[src/rtl/vc16_pkg.sv]
// Shared types and constants for the vc16 execute-stage multiply/divide unit.
package vc16_pkg;

   typedef enum logic [1:0] {
      IDLE = 2'd0,
      RUN  = 2'd1,
      DONE = 2'd2
   } muldiv_state_t;

   localparam logic MD_MUL = 1'b0;
   localparam logic MD_DIV = 1'b1;

endpackage

[src/rtl/muldiv_step.sv]
// One combinational iteration of either the shift-add multiply or the restoring divide.
// For multiply acc/aq/b are accumulator, shifted multiplicand and shifted multiplier;
// for divide acc/aq are the partial remainder and the quotient register, b the divisor.
module muldiv_step
   import vc16_pkg::*;
#(
   parameter int RV = 32
) (
   input  logic          op,
   input  logic [RV-1:0] acc,
   input  logic [RV-1:0] aq,
   input  logic [RV-1:0] b,
   output logic [RV-1:0] acc_next,
   output logic [RV-1:0] aq_next,
   output logic [RV-1:0] b_next
);

   logic [RV:0] r_wide;
   logic        r_ge;

   // Compute the next acc/aq/b for a single step; the remainder compare uses one extra bit
   // because the shifted remainder can exceed RV bits when the divisor is large.
   always_comb begin
      acc_next = acc;
      aq_next  = aq;
      b_next   = b;
      r_wide   = {acc, aq[RV-1]};
      r_ge     = (r_wide >= {1'b0, b});
      if (op == MD_MUL) begin
         acc_next = b[0] ? (acc + aq) : acc;
         aq_next  = {aq[RV-2:0], 1'b0};
         b_next   = {1'b0, b[RV-1:1]};
      end else begin
         acc_next = r_ge ? (r_wide[RV-1:0] - b) : r_wide[RV-1:0];
         aq_next  = {aq[RV-2:0], r_ge};
      end
   end

endmodule

[src/rtl/muldiv_seq.sv]
// Iterative multiply/divide sequencer: IDLE/RUN/DONE FSM, step counter and operand registers
// around a single shared muldiv_step iteration.
module muldiv_seq
   import vc16_pkg::*;
#(
   parameter int RV = 32
) (
   input  logic          clk,
   input  logic          reset,
   input  logic          start,
   input  logic          is_div,
   input  logic [RV-1:0] a,
   input  logic [RV-1:0] b,
   input  logic          kill,
   output logic          busy,
   output logic          done,
   output logic [RV-1:0] result,
   output logic [RV-1:0] rem
);

   localparam int CW = $clog2(RV) + 1;

   muldiv_state_t state, state_next;
   logic          op_reg;
   logic [RV-1:0] acc_reg, aq_reg, b_reg;
   logic [RV-1:0] acc_next, aq_next, b_next;
   logic [CW-1:0] count;
   logic          accept, div_zero, last_step;

   muldiv_step #(.RV(RV)) u_step (
      .op       (op_reg),
      .acc      (acc_reg),
      .aq       (aq_reg),
      .b        (b_reg),
      .acc_next (acc_next),
      .aq_next  (aq_next),
      .b_next   (b_next)
   );

   assign busy = (state == RUN);
   assign done = (state == DONE);

   // Next-state logic: kill always wins, start is only taken outside RUN, divide by zero skips RUN.
   always_comb begin
      state_next = state;
      accept     = 1'b0;
      div_zero   = 1'b0;
      last_step  = ((op_reg == MD_MUL) && (b_next == '0)) || (count == CW'(RV - 1));
      case (state)
         IDLE, DONE: begin
            state_next = IDLE;
            if (!kill && start) begin
               accept = 1'b1;
               if ((is_div == MD_DIV) && (b == '0)) begin
                  div_zero   = 1'b1;
                  state_next = DONE;
               end else begin
                  state_next = RUN;
               end
            end
         end
         RUN: begin
            if (kill) begin
               state_next = IDLE;
            end else if (last_step) begin
               state_next = DONE;
            end
         end
         default: state_next = IDLE;
      endcase
   end

   // State register.
   always_ff @(posedge clk or negedge reset) begin
      if (!reset) begin
         state <= IDLE;
      end else begin
         state <= state_next;
      end
   end

   // Operand latch on accept, one iteration per RUN cycle, and result capture on the final step.
   always_ff @(posedge clk or negedge reset) begin
      if (!reset) begin
         op_reg  <= MD_MUL;
         acc_reg <= '0;
         aq_reg  <= '0;
         b_reg   <= '0;
         count   <= '0;
         result  <= '0;
         rem     <= '0;
      end else if (accept) begin
         op_reg  <= is_div;
         acc_reg <= '0;
         aq_reg  <= a;
         b_reg   <= b;
         count   <= '0;
         if (div_zero) begin
            result <= '1;
            rem    <= a;
         end
      end else if ((state == RUN) && !kill) begin
         acc_reg <= acc_next;
         aq_reg  <= aq_next;
         b_reg   <= b_next;
         count   <= count + 1'b1;
         if (last_step) begin
            result <= (op_reg == MD_DIV) ? aq_next : acc_next;
            rem    <= (op_reg == MD_DIV) ? acc_next : '0;
         end
      end
   end

endmodule

[config.mk]
export PLATFORM = ihp-sg13g2
export DESIGN_NAME = muldiv_seq
export DESIGN_NICKNAME = d
export VERILOG_FILES = /design/src/rtl/vc16_pkg.sv /design/src/rtl/muldiv_step.sv /design/src/rtl/muldiv_seq.sv
export SDC_FILE = /design/constraint.sdc
export NUM_CORES = 1
export LEC_CHECK = 0
export BUFFER_PORTS_ARGS = -buffer_cell sg13g2_buf_2
export CAP_MARGIN = 25
export CORE_MARGIN = 22
export CORE_UTILIZATION = 61
export CTS_BUF_LIST = sg13g2_buf_2
export DETAILED_ROUTE_END_ITERATION = 16
export MAX_ROUTING_LAYER = Metal4
export PLACE_DENSITY = 0.87
export SYNTH_ARGS = -nofsm -noshare
export SYNTH_HDL_FRONTEND = slang
export SYNTH_SLANG_ARGS = --single-unit
export TNS_END_PERCENT = 50
[constraint.sdc]
create_clock -name clk -period 2.9 [get_ports clk]
set_input_delay 0.29 -clock clk [delete_from_list [all_inputs] [get_ports clk]]
set_output_delay 0.29 -clock clk [all_outputs]
set_load 0.02 [all_outputs]
; Word-level counts from Yosys, hierarchy flattened
; Cells that the tools add are included.
[word_totals]
regBits = 169
in_bits = 69
out_inout_bits = 66
elab_cells = 64
[classes]
n_addsub = 3
n_lt_le_gt_ge = 1
eq_ne = 5
n_mux = 33
n_bitwise = 1
reduce_logical = 13
[ops]
columns = op, count
row1 = $mux W32, 20
row2 = $logic_not A32 Y1, 2
row3 = $ge A33 B32 Y1, 1
row4 = $add A32 B32 Y32, 1
row5 = $sub A32 B32 Y32, 1
row6 = $mux W6, 2
row7 = $mux W2, 4
row8 = $add A6 B1 Y6 const B, 1
row9 = $eq A6 B5 Y1 const B, 1
row10 = $mux W1, 6
row11 = $logic_and A1 B1 Y1, 4
row12 = $pmux W2 S2, 1
row13 = $reduce_bool A2 Y1, 2
row14 = $ne A3 B2 Y1 const B, 1
row15 = $reduce_and A3 Y1, 1
row16 = $eq A2 B1 Y1 const B, 1
row17 = $eq A2 B2 Y1 const B, 1
row18 = $logic_not A2 Y1, 1
row19 = $ne A2 B1 Y1 const B, 1
row20 = $reduce_or A2 Y1, 1
row21 = $logic_not A1 Y1, 1
row22 = $logic_or A1 B1 Y1, 1
row23 = $not A1 Y1, 1

; Logic depth before layout (Yosys ltp)
; Gate-level depths: netlist of run 1.
[logic_depth]
ltp_word = 7
depth_mapped = 20
ltp_nobuf = 14

; Cells and area by module
; A second synthesis of run 1 with hierarchy kept.
[unflattened]
cells_unflattened = 1672
hier_area_um2 = 24025.9
[by_module_without_submodules]
columns = mod, instances, cells_per_inst, area_each_um2, seq_area_each_um2
row1 = muldiv_seq, 1, 799, 15324.4, 8279.1
row2 = muldiv_step, 1, 873, 8701.5, 0.0

; Least setup slack after synthesis of run 1
; No wires, ideal clock.
[synth_path]
kind = reg2reg
startpoint = register acc_reg[8]
endpoint = register acc_reg[25]
setup_time_ps = 126
t_arrival_ps = 2338
required_ps = 2774
path_slack_ps = 436
path_stages_with_launch = 19
n_path_buf = 4
period_less_slack_ps = 2464
path_cell_list = dfrbpq_1 -> buf_16 -> xor2_1 -> nor4_2 -> o21ai_1 -> a21oi_1 -> a221oi_1 -> buf_4 -> a21o_1 -> a221oi_1 -> buf_2 -> nor4_1 -> or4_2 -> a221oi_1 -> buf_8 -> nand3_1 -> xnor2_1 -> a221oi_1 -> a21oi_1
[synth_via]
elab_chain_len = 5
word_cells_on_any_way = 8
cone_classes = add/sub (2) / order compare (1) / mux (5)
[synth_rtl]
columns = item, line
row1 = start: declaration, muldiv_seq.sv:25  ; logic [RV-1:0] acc_reg, aq_reg, b_reg;
row2 = start signal: assignment, muldiv_seq.sv:103  ; acc_reg <= acc_next;
row3 = $add A32 B32 Y32 (tied with other cells), muldiv_step.sv:30  ; acc_next = b[0] ? (acc + aq) : acc;
row4 = "$mux W32, on equally long branches", "muldiv_step.sv:30, muldiv_step.sv:34"
row5 = $mux W32 (*), muldiv_step.sv:29  ; if (op == MD_MUL) begin
row6 = $mux W32 (*), muldiv_seq.sv:102  ; end else if ((state == RUN) && !kill) begin
row7 = $mux W32 (*), muldiv_seq.sv:92  ; end else if (accept) begin
; Every way passes the cells marked *; elsewhere a longest branch is shown, timed or not. The select of a mux whose other input is x is not followed.
; A chain may end at the register's enable or synchronous reset.

; Final worst setup path of run 1
[layout_path]
startpoint = register b_reg[21]
endpoint = register rem[25]
[layout_via]
elab_chain_len = 7
word_cells_on_any_way = 14
cone_classes = add/sub (1) / order compare (1) / mux (7) / reduce/logical (5)
[layout_rtl]
columns = item, line
row1 = start: declaration, muldiv_seq.sv:25
row2 = start signal: assignment, muldiv_seq.sv:105  ; b_reg <= b_next;
row3 = $sub A32 B32 Y32 / $ge A33 B32 Y1 (equally long branches), "muldiv_step.sv:34, muldiv_step.sv:28"
row4 = $mux W32, muldiv_step.sv:34  ; acc_next = r_ge ? (r_wide[RV-1:0] - b) : r_wide[RV-1:0];
row5 = $mux W32, muldiv_step.sv:29
row6 = $mux W32, muldiv_seq.sv:109  ; rem <= (op_reg == MD_DIV) ? acc_next : '0;
row7 = $mux W32, muldiv_seq.sv:107  ; if (last_step) begin
row8 = $mux W32, muldiv_seq.sv:102
row9 = $mux W32, muldiv_seq.sv:92
row10 = end signal: assignment, muldiv_seq.sv:109
row11 = end: declaration, muldiv_seq.sv:18  ; output logic [RV-1:0] rem
; Several ways; a longest one is shown, not always the timed one. The select of a mux whose other input is x is not followed.

==> key figures, run 1 <==
Status
  – Status: complete, but fails checks
  – Failing checks: fanout limit, setup timing

STA
  – Final min period: 2990 ps
  – RSZ-0062 raised after global routing: yes
  – Setup WS post-layout: -94.6 ps
  – Final Max Tran Viols: 0
  – Max-fanout violation count: 1
  – Fmax: 334 MHz
  – Actual slew at the worst max-slew pin: between 300 and 400 ps
  – Number of setup violations in the final report: 13
  – Max transition margin: 0.842
  – Hold Fails Final Rpt: 0
  – Period utilization: 1.03
  – Final clock skew: ~37 ps

Synthesis
  – Synth area leaders: dfrbpq_1 (38%), a22oi_1 (7.4%), o21ai_1 (7.0%), xnor2_1 (6.8%), nand2_1 (5.3%)
  – Sequential area share after synthesis: 0.380
  – Library cells used by synthesis: 37
  – Top-area cell type share of the netlist area: 0.380
  – Syn Inst Count: between 1500 and 2000
  – Yosys top cell by area: dfrbpq_1
  – FF+latch count, synth: 169
  – YS warnings: 1
  – Syn avg cell area: 13.6 sq um
  – Mapped cell area: 21800 sq um
  – Net Count, Synth: 1674

Floorplanning
  – Die X-Extent: 233 microns
  – Die ar.: 54300 sq um
  – N_taps: 0
  – Initial core utilization: 0.624
  – Die Height: 233 microns
  – CORE AREA: roughly 35000 sq um
  – Row cnt: 49
  – I/O pin cnt: 135

Global route
  – Total track usage: 0.190
  – Largest net degree at the start of global routing: 17
  – Grt total ovfl: 0
  – Vias in the first global route: around 13000
  – Number of antenna violations at the first check in global routing: 0
  – Global-route wire length before repair: 86900 microns

Worst setup path
  – Slowest CP cell: a221oi_1
  – CP Class: reg2reg
  – Req. time, crit path: 3220 ps
  – Critical Path Max Stage Delay: around 340 ps
  – Crit-path cells: xor2_1, nor4_1, nand2_1, nor4_2, o21ai_1, a21o_1, a221oi_1, nor4_1, or4_2, a221oi_1, buf_4, buf_1, nand3_1, xnor2_1, a22oi_1, o21ai_1
  – Setup crit start kind: flip-flop
  – Worst-path maximum fanout: 7
  – Endpoint class of the critical path: flip-flop
  – Critical Path AT: 3320 ps

Clock tree
  – H-Tree Level Count: 5
  – TritonCTS clock tree: done
  – Clock-pin slew on the worst setup and hold paths: 80 ps
  – Bufs on Longest Clock Path: 3
  – Root buffer selected by CTS: buf_2
  – Worst skew pair latency: between 400 and 500 ps
  – Sink Count: 169
  – Total CTS buffers: 49

Route
  – Via count: 13100
  – Drt total wl: about 58000 microns
  – DRC Markers: 0
  – Average wire per standard cell: 31.1 microns
  – First DRT Iteration DRCs: 1090
  – Post-DRT Antenna Nets: 0
  – Pre-antenna DRT Iters: 5
  – Via density: 7.01

Layout
  – Fill count: 1711
  – Most frequent cells in the layout: buf_2 (193), buf_1 (190), inv_1 (169)
  – Area grow syn2layout: 10.9%
  – Antenna cells: 0
  – Ratio of cells with drive above 1 in the final layout: 0.128
  – Fin cells: 1869
  – Nets: 1931
  – Commonest non-fill, non-tap cell in the layout: buf_2

Pwr
  – Leakage power: about 0.8 uW
  – Worst vdd ir: 8.44 mV
  – Power Dens Cells: around 480 nW/um^2
  – Final Total Pwr: 11500 uW

Place
  – Placed cell count: approximately 1800
  – Port buffer count: 134
  – Gpl congestion: 0.742
  – Post-detail-place hpwl: 46500 microns

Run
  – Max-cap violations: 0

Min path
  – Worst hold path class: in2reg
==> synthesized netlist by cell type <==
| master | instances |
|---|---|
| nor3_1 | 35 |
| buf_1 | 119 |
| nor4_1 | 27 |
| inv_1 | 160 |
| mux2_1 | 7 |
| buf_2 | 18 |
| and4_1 | 3 |
| nand2_2 | 1 |
| or2_1 | 18 |
| nand2_1 | 160 |
| nor2b_2 | 1 |
| buf_8 | 6 |
| buf_4 | 17 |
| xor2_1 | 13 |
| nand4_1 | 20 |
| nor3_2 | 1 |
| or4_2 | 2 |
| nand3_1 | 30 |
| o21ai_1 | 168 |
| or4_1 | 4 |
| nor2_1 | 102 |
| a21oi_1 | 113 |
| nor4_2 | 2 |
| inv_2 | 2 |
| a21oi_2 | 2 |
| a221oi_1 | 35 |
| a21o_1 | 32 |
| and3_1 | 11 |
| dfrbpq_1 | 169 |
| a22oi_1 | 149 |
| buf_16 | 2 |
| nor2b_1 | 23 |
| nand2b_1 | 30 |
| nand3b_1 | 5 |
| or3_1 | 5 |
| xnor2_1 | 102 |
| and2_1 | 11 |
==> cell families after synthesis <==
logic type | share of synthesized area
XOR/XNOR | 0.0765
multiplexers | 0.00582
buffers and inverters | 0.110
AND/OR/NAND/NOR | 0.194
flip-flops | 0.380
AO/OA/AOI/OAI | 0.234
==> worst paths after layout <==
kind | start | end | slack (ps) | cells past startpoint
min | a[17] | aq_reg[17] | 40 | 3
min in group asynchronous | reset | rem[12] | 240 | 2
min reg2reg | rem[27] | rem[27] | 290 | 2
max reg2reg | b_reg[21] | rem[25] | -90 | 16
max in group asynchronous | reset | aq_reg[27] | 1980 | 4
max | b_reg[21] | rem[25] | -90 | 16
==> per-stage QoR <==
stage / cell area (sq um) / hold WS, ps / utilization / setup WS (ps) / setup TNS [ps]
6_report: 24200 / 37.1 / 0.692 / -94.6 / -571
3_3_place_gp: 22900 / 274 / 0.656 / 104 / 0
4_1_cts: 23500 / 8.32 / 0.672 / 0.193 / 0
3_5_place_dp: 22900 / 276 / 0.656 / -35.0 / -35.0
2_1_floorplan: 21800 / 272 / - / 436 / 0
5_1_grt: 24200 / 2.86 / 0.692 / -230 / -6890
==> layout make-up <==
class / instances / area (sq um) / share of cell area
multi-input combinational: 1112 / 11200 / 0.464
sequential: 169 / 8290 / 0.343
timing repair buffer: 368 / 3290 / 0.136
inverter: 162 / 885 / 0.0366
clock buffer: 49 / 445 / 0.0184
clock inverter: 9 / 49.0 / 0.00203
==> where the power goes <==
| part | switching [uW] | internal (uW) | total [uW] |
|---|---|---|---|
| Clock | 601 | 344 | 946 |
| Combinational | 3670 | 2360 | 6030 |
| Sequential | 547 | 4000 | 4550 |
| Total | 4820 | 6710 | 11500 |
==> layer usage <==
layer / vias up / wire [microns] / track usage / part of all wire
Metal1: 6163 / - / - / -
Metal2: 6032 / 24600 / 0.309 / 0.42
Metal3: 913 / 28000 / 0.237 / 0.48
Metal4: 0 / 5550 / 0.0107 / 0.095
Metal5: - / 0 / - / 0
==> critical path: cells and delay by family, from the launching register on <==
kind	cells	cell delay, ps
xor gates and xnor gates	2	300
buffers and inverters	2	270
AOI/OAI and AO/OA	6	1020
DFF	1	200
and+or+nand+nor	6	1030
==> repair_timing <==
action                                 4_1_cts  5_1_grt
endpoints found under the hold margin        5       23
pin swaps                                    6       58
setup endpoints to repair                    4       66
gates resized for setup                      1       47
hold buffers                                 4       22
setup buffers                                1       18
Note: power is estimated with default switching activity, not from simulation.
==> inputs of run 2 (changes only) <==
--- a/config.mk
+++ b/config.mk
@@ -11,8 +11,8 @@
 export CORE_UTILIZATION = 61
 export CTS_BUF_LIST = sg13g2_buf_2
 export DETAILED_ROUTE_END_ITERATION = 16
-export MAX_ROUTING_LAYER = Metal4
 export PLACE_DENSITY = 0.87
+export SKIP_LAST_GASP = 1
 export SYNTH_ARGS = -nofsm -noshare
 export SYNTH_HDL_FRONTEND = slang
 export SYNTH_SLANG_ARGS = --single-unit
==> run 2 against run 1 <==
Effect of this change:
- the flow still finishes with violations (fanout limit, setup timing)
- via count shrank 0.44%
- die area is the same
- critical path depth is the same
- global-route usage shrank 5.3 points
- maximum frequency grew 0.93%
- sequential share of layout area grew 0.083 points
- cell count is essentially flat
- final area shrank 0.24%
- worst hold slack gained 11 ps
- highest routed layer is now Metal5
==> key figures, run 2 (synthesized netlist as in run 1, its figures left out) <==
Status
  – Status: complete, but fails checks
  – Failing checks: fanout limit, setup timing

STA
  – Setup WS post-layout: -66.9 ps
  – Max transition margin: 0.839
  – Hold Fails Final Rpt: 0
  – Final min period: 2970 ps
  – Fmax: 337 MHz
  – Final clock skew: 40.4 ps
  – RSZ-0062 raised after global routing: yes
  – Final Max Tran Viols: 0
  – Actual slew at the worst max-slew pin: 403 ps
  – Number of setup violations in the final report: 11
  – Period utilization: 1.02
  – Max-fanout violation count: 1

Worst setup path
  – CP delay by family, top: compound AO/OA/AOI/OAI gates
  – CP Class: reg2reg
  – Critical Path Source: b_reg[7]
  – Worst R2R Start: b_reg[7]
  – Cell repeated most along the worst path: a221oi_1
  – Req. time, crit path: roughly 3200 ps
  – Setup crit start kind: flip-flop
  – Critical Path AT: approximately 3300 ps
  – Critical Path Max Stage Delay: approximately 360 ps
  – Slowest CP cell: a221oi_1
  – Crit-path cells: xor2_1, nor4_2, nand4_1, nor2_1, a221oi_1, a21o_1, a221oi_1, nor4_1, or4_2, a221oi_1, buf_4, buf_1, nand3_1, xnor2_1, a22oi_1, o21ai_1
  – Endpoint class of the critical path: flip-flop
  – Buf/Inv on CP: 2
  – Worst-path maximum fanout: 7

Route
  – DRC Markers: 0
  – Drt total wl: 58000 microns
  – Average wire per standard cell: 31.0 microns
  – First DRT Iteration DRCs: 978
  – Post-DRT Antenna Nets: 0
  – Via count: 13100
  – Via density: 6.99
  – Pre-antenna DRT Iters: 5

Floorplanning
  – Die ar.: 54300 sq um
  – Die Height: ~230 microns
  – CORE AREA: 34900 sq um
  – N_taps: 0
  – Initial core utilization: 0.624
  – Row cnt: 49
  – Die X-Extent: ~230 microns
  – I/O pin cnt: 135

Pwr
  – Switching power: around 4800 uW
  – Worst vdd ir: 8.44 mV
  – Net Sw Frac: 0.418
  – Clock power frac: 0.082
  – Power Dens Cells: 474 nW/um^2
  – Power Internal: between 6000 and 7000 uW
  – Final Total Pwr: 11400 uW
  – Combinational Power Share: 0.520
  – Leakage power: 0.806 uW
  – Reg power frac: 0.398

Place
  – Gpl congestion: 0.593
  – Post-detail-place hpwl: 46500 microns
  – Pre-CTS WS: -35.0 ps
  – Port buffer count: 134
  – DP Area: 22900 sq um

Clock tree
  – H-Tree Level Count: 5
  – Worst skew pair latency: 480 ps
  – Bufs on Longest Clock Path: 3
  – Sink Count: 169
  – Root buffer selected by CTS: buf_2
  – Total CTS buffers: a little under 50
  – TritonCTS clock tree: done
  – Clock-pin slew on the worst setup and hold paths: 80 ps

Global route
  – Number of antenna violations at the first check in global routing: 0
  – Vias in the first global route: 12500
  – Total track usage: 0.137
  – Global-route wire length before repair: 86700 microns
  – Grt total ovfl: 0
  – Largest net degree at the start of global routing: 17

Layout
  – Area grow syn2layout: 10.6%
  – Post-Layout Inst Area: about 24000 sq um
  – Antenna cells: 0
  – Fill count: around 1700
  – Ratio of cells with drive above 1 in the final layout: 0.124
  – Nets: 1930
  – Core Util, Final: 0.691
  – Most frequent cells in the layout: buf_2 (192), buf_1 (192), inv_1 (169)

Min path
  – Worst hold path class: in2reg
  – Hold Startpoint: a[17]

Run
  – Max-cap violations: 0
## run 2: changes by cell type in the layout (fill, tap and decap cells not counted), sizes merged
cell / change
buf: -1
## run 2: layout make-up
| class | instances | area, sq um | area share |
|---|---|---|---|
| clock buffer | 49 | 445 | 0.0184 |
| clock inverter | 9 | 49.0 | 0.00203 |
| inverter | 162 | 885 | 0.0367 |
| multi-input combinational | 1112 | 11200 | 0.465 |
| sequential | 169 | 8290 | 0.344 |
| timing repair buffer | 367 | 3250 | 0.135 |
## run 2: per-layer routing
layer	wire length, microns	GRT usage	up-vias
Metal1	-	-	6162
Metal2	25200	0.310	6003
Metal3	27500	0.237	842
Metal4	5060	0.0100	43
Metal5	319	0	-
## run 2: tightest hold or removal path: stages
cell and delay [ps]:
buf_2 70, a22oi_1 80, o21ai_1 50
## run 2: worst paths after layout
check | to | slack, ps | depth (start not counted)
hold reg to reg | rem[30] | 290 | 2
setup / recovery | rem[25] | -70 | 16
min in group asynchronous | rem[12] | 250 | 2
setup reg to reg | rem[25] | -70 | 16
hold / removal | aq_reg[17] | 50 | 3
max in group asynchronous | aq_reg[13] | 1970 | 4
## run 2: power groups by stage
stage / Combinational [uW] / Sequential [uW] / Clock, uW
after floorplan: 4250 / 4320 / 0
final: 5950 / 4550 / 942
after CTS: 5400 / 4520 / 918
after global placement: 5170 / 4540 / 0
after detailed placement: 5360 / 4580 / 0
after global routing: 6390 / 4600 / 1020
## run 2: per-stage QoR
step                hold slack (ps)  setup TNS (ps)  std cells
floorplan                       272               0       1605
global placement                274               0       1766
detailed placement              276           -35.0       1766
CTS                            8.32           -13.2       1829
global route                   2.87           -6690       1868
finish                         47.7            -402       1868
## run 2: what timing repair did
action | 4_1_cts | 5_1_grt
setup buffers | 1 | 17
pin swaps | 3 | 38
resized for setup | 1 | 38
endpoints found under the setup margin | 4 | 66
hold buffers | 4 | 22
endpoints found under the hold margin | 5 | 24
==> inputs of run 3 (changes only) <==
--- a/config.mk
+++ b/config.mk
@@ -8,10 +8,10 @@
 export BUFFER_PORTS_ARGS = -buffer_cell sg13g2_buf_2
 export CAP_MARGIN = 25
 export CORE_MARGIN = 22
-export CORE_UTILIZATION = 61
+export CORE_UTILIZATION = 38
 export CTS_BUF_LIST = sg13g2_buf_2
 export DETAILED_ROUTE_END_ITERATION = 16
-export PLACE_DENSITY = 0.87
+export PLACE_DENSITY = 0.6
 export SKIP_LAST_GASP = 1
 export SYNTH_ARGS = -nofsm -noshare
 export SYNTH_HDL_FRONTEND = slang
==> run 3 against run 2 <==
Effect of this change:
- the run still ends with fanout limit, setup timing unresolved
- global-route usage is 3.8 points lower
- first-iteration DRC count is 19% lower
- clock-buffer cell count stayed put
- maximum frequency is 2.1% lower
- critical path depth stayed put
==> key figures, run 3 (synthesized netlist as in run 1, its figures left out) <==
Pwr
  – Leakage power: about 2.1 uW
  – Power Internal: 6660 uW
  – Net Sw Frac: 0.415
  – Power Dens Cells: 462 nW/um^2
  – Combinational Power Share: 0.515
  – Clock power frac: 0.084
  – Final Total Pwr: 11400 uW
  – Worst vdd ir: 8.52 mV
  – Switching power: 4720 uW
  – Reg power frac: 0.401

Min path
  – Hold path cells: 3
  – Worst hold path class: in2reg

Route
  – Pre-antenna DRT Iters: 7
  – Post-DRT Antenna Nets: 0
  – Via count: 12700
  – DRC Markers: 0
  – Drt total wl: between 60000 and 70000 microns
  – Via density: 6.62
  – First DRT Iteration DRCs: 788
  – Average wire per standard cell: 32.4 microns

Floorplanning
  – Row cnt: 63
  – Die X-Extent: 284 microns
  – Die Height: about 280 microns
  – N_taps: 0
  – Initial core utilization: 0.383
  – CORE AREA: 56900 sq um
  – Die ar.: 80400 sq um
  – I/O pin cnt: 135

Clock tree
  – Root buffer selected by CTS: buf_2
  – Sink Count: 169
  – TritonCTS clock tree: done
  – Total CTS buffers: 49
  – Bufs on Longest Clock Path: 3
  – Clock-pin slew on the worst setup and hold paths: 80 ps
  – Worst skew pair latency: 470 ps
  – H-Tree Level Count: 5

Place
  – Gpl congestion: 0.530
  – Port buffer count: approximately 130
  – DP Area: 23100 sq um
  – Placed cell count: 1784
  – Post-detail-place hpwl: 50200 microns

STA
  – Actual slew at the worst max-slew pin: around 500 ps
  – Max transition margin: 0.804
  – Final Max Tran Viols: 0
  – Period utilization: 1.04
  – Max-fanout violation count: 1
  – Setup WS post-layout: -130 ps
  – RSZ-0062 raised after global routing: yes
  – Final clock skew: 30.9 ps
  – Fmax: 330 MHz
  – Hold Fails Final Rpt: 0
  – Number of setup violations in the final report: 41
  – Final min period: 3030 ps

Worst setup path
  – Number of cells on the worst reg-to-reg path: 16
  – Cell repeated most along the worst path: a221oi_1
  – Crit-path cells: xor2_1, nor4_2, o21ai_1, buf_2, a21oi_2, a221oi_1, a21o_1, a221oi_1, nor4_1, or4_2, a221oi_1, buf_4, nand3_1, xnor2_1, a22oi_1, a21oi_2
  – CP Depth: 16
  – Worst-path maximum fanout: 7
  – Setup crit start kind: flip-flop
  – Endpoint class of the critical path: flip-flop
  – Critical Path Max Stage Delay: roughly 350 ps
  – Buf/Inv on CP: 2
  – Req. time, crit path: 3210 ps
  – Critical Path AT: ~3300 ps
  – CP Class: reg2reg
  – Slowest CP cell: a221oi_1
  – CP delay by family, top: compound AO/OA/AOI/OAI gates

Global route
  – Grt total ovfl: 0
  – Global-route wire length before repair: 90700 microns
  – Total track usage: 0.0985
  – Metal4 usage: 0.00107
  – Busiest grt layer: Metal2
  – Vias in the first global route: 12500
  – GR Layer Usage Metal2: 0.217
  – Number of antenna violations at the first check in global routing: 0
  – Metal3 global-route usage: 0.179
  – Largest net degree at the start of global routing: 17

Layout
  – Post-Layout Inst Area: 24600 sq um
  – Fin cells: 1913
  – Most frequent cells in the layout: buf_1 (208), buf_2 (197), inv_1 (169)
  – Ratio of cells with drive above 1 in the final layout: 0.119
  – Nets: 1975
  – Antenna cells: 0
  – Commonest non-fill, non-tap cell in the layout: buf_1
  – Area grow syn2layout: 12.9%

Status
  – Status: complete, but fails checks
  – Failing checks: fanout limit, setup timing

Run
  – Max-cap violations: 0
==> run 3: power groups by stage <==
| stage | combinational, uW | clock [uW] | sequential, uW |
|---|---|---|---|
| 2_1_floorplan | 4250 | 0 | 4320 |
| 3_3_place_gp | 5380 | 0 | 4590 |
| 3_5_place_dp | 5450 | 0 | 4610 |
| 4_1_cts | 5520 | 945 | 4560 |
| 5_1_grt | 6380 | 1050 | 4630 |
| 6_report | 5860 | 950 | 4570 |
==> run 3: final timing paths <==
| check | start | to | slack [ps] |
|---|---|---|---|
| worst max-delay path | b_reg[7] | acc_reg[6] | -130 |
| worst min-delay path | b[13] | b_reg[13] | 60 |
| worst max register to register | b_reg[7] | acc_reg[6] | -130 |
| worst min register to register | rem[6] | rem[6] | 290 |
| max in group asynchronous | reset | rem[25] | 1920 |
| min in group asynchronous | reset | rem[12] | 90 |
==> run 3: tightest hold or removal path, cell delays in order <==
cell and delay (ps):
buf_2 70, a22oi_1 90, o21ai_1 50
==> run 3: layout make-up <==
type / instances / area, sq um
fill: 3643 / 32300
multi-input combinational: 1112 / 11200
sequential: 169 / 8290
timing repair buffer: 412 / 3780
inverter: 162 / 885
clock buffer: 49 / 445
clock inverter: 9 / 49.0
==> run 3: what timing repair did <==
item / CTS / global route
setup buffers: 4 / 17
endpoints found under the hold margin: 6 / 53
hold buffers: 5 / 45
setup endpoints to repair: 22 / 67
gates resized for setup: 3 / 16
pin swaps: 6 / 31
==> run 3: through the flow <==
step	setup TNS [ps]	setup slack, ps	hold WS (ps)	util
floorplan	0	436	272	-
global placement	0	36.1	274	0.405
detailed placement	-228	-70.2	278	0.405
CTS	-61.4	-30.4	3.04	0.416
global route	-9520	-253	0.217	0.433
finish	-2160	-130	62.3	0.433
==> run 3: metal layers <==
metal | up-vias | routed length, microns
Metal1 | 6246 | -
Metal2 | 5959 | 27800
Metal3 | 450 | 31100
Metal4 | 12 | 2970
Metal5 | - | 53
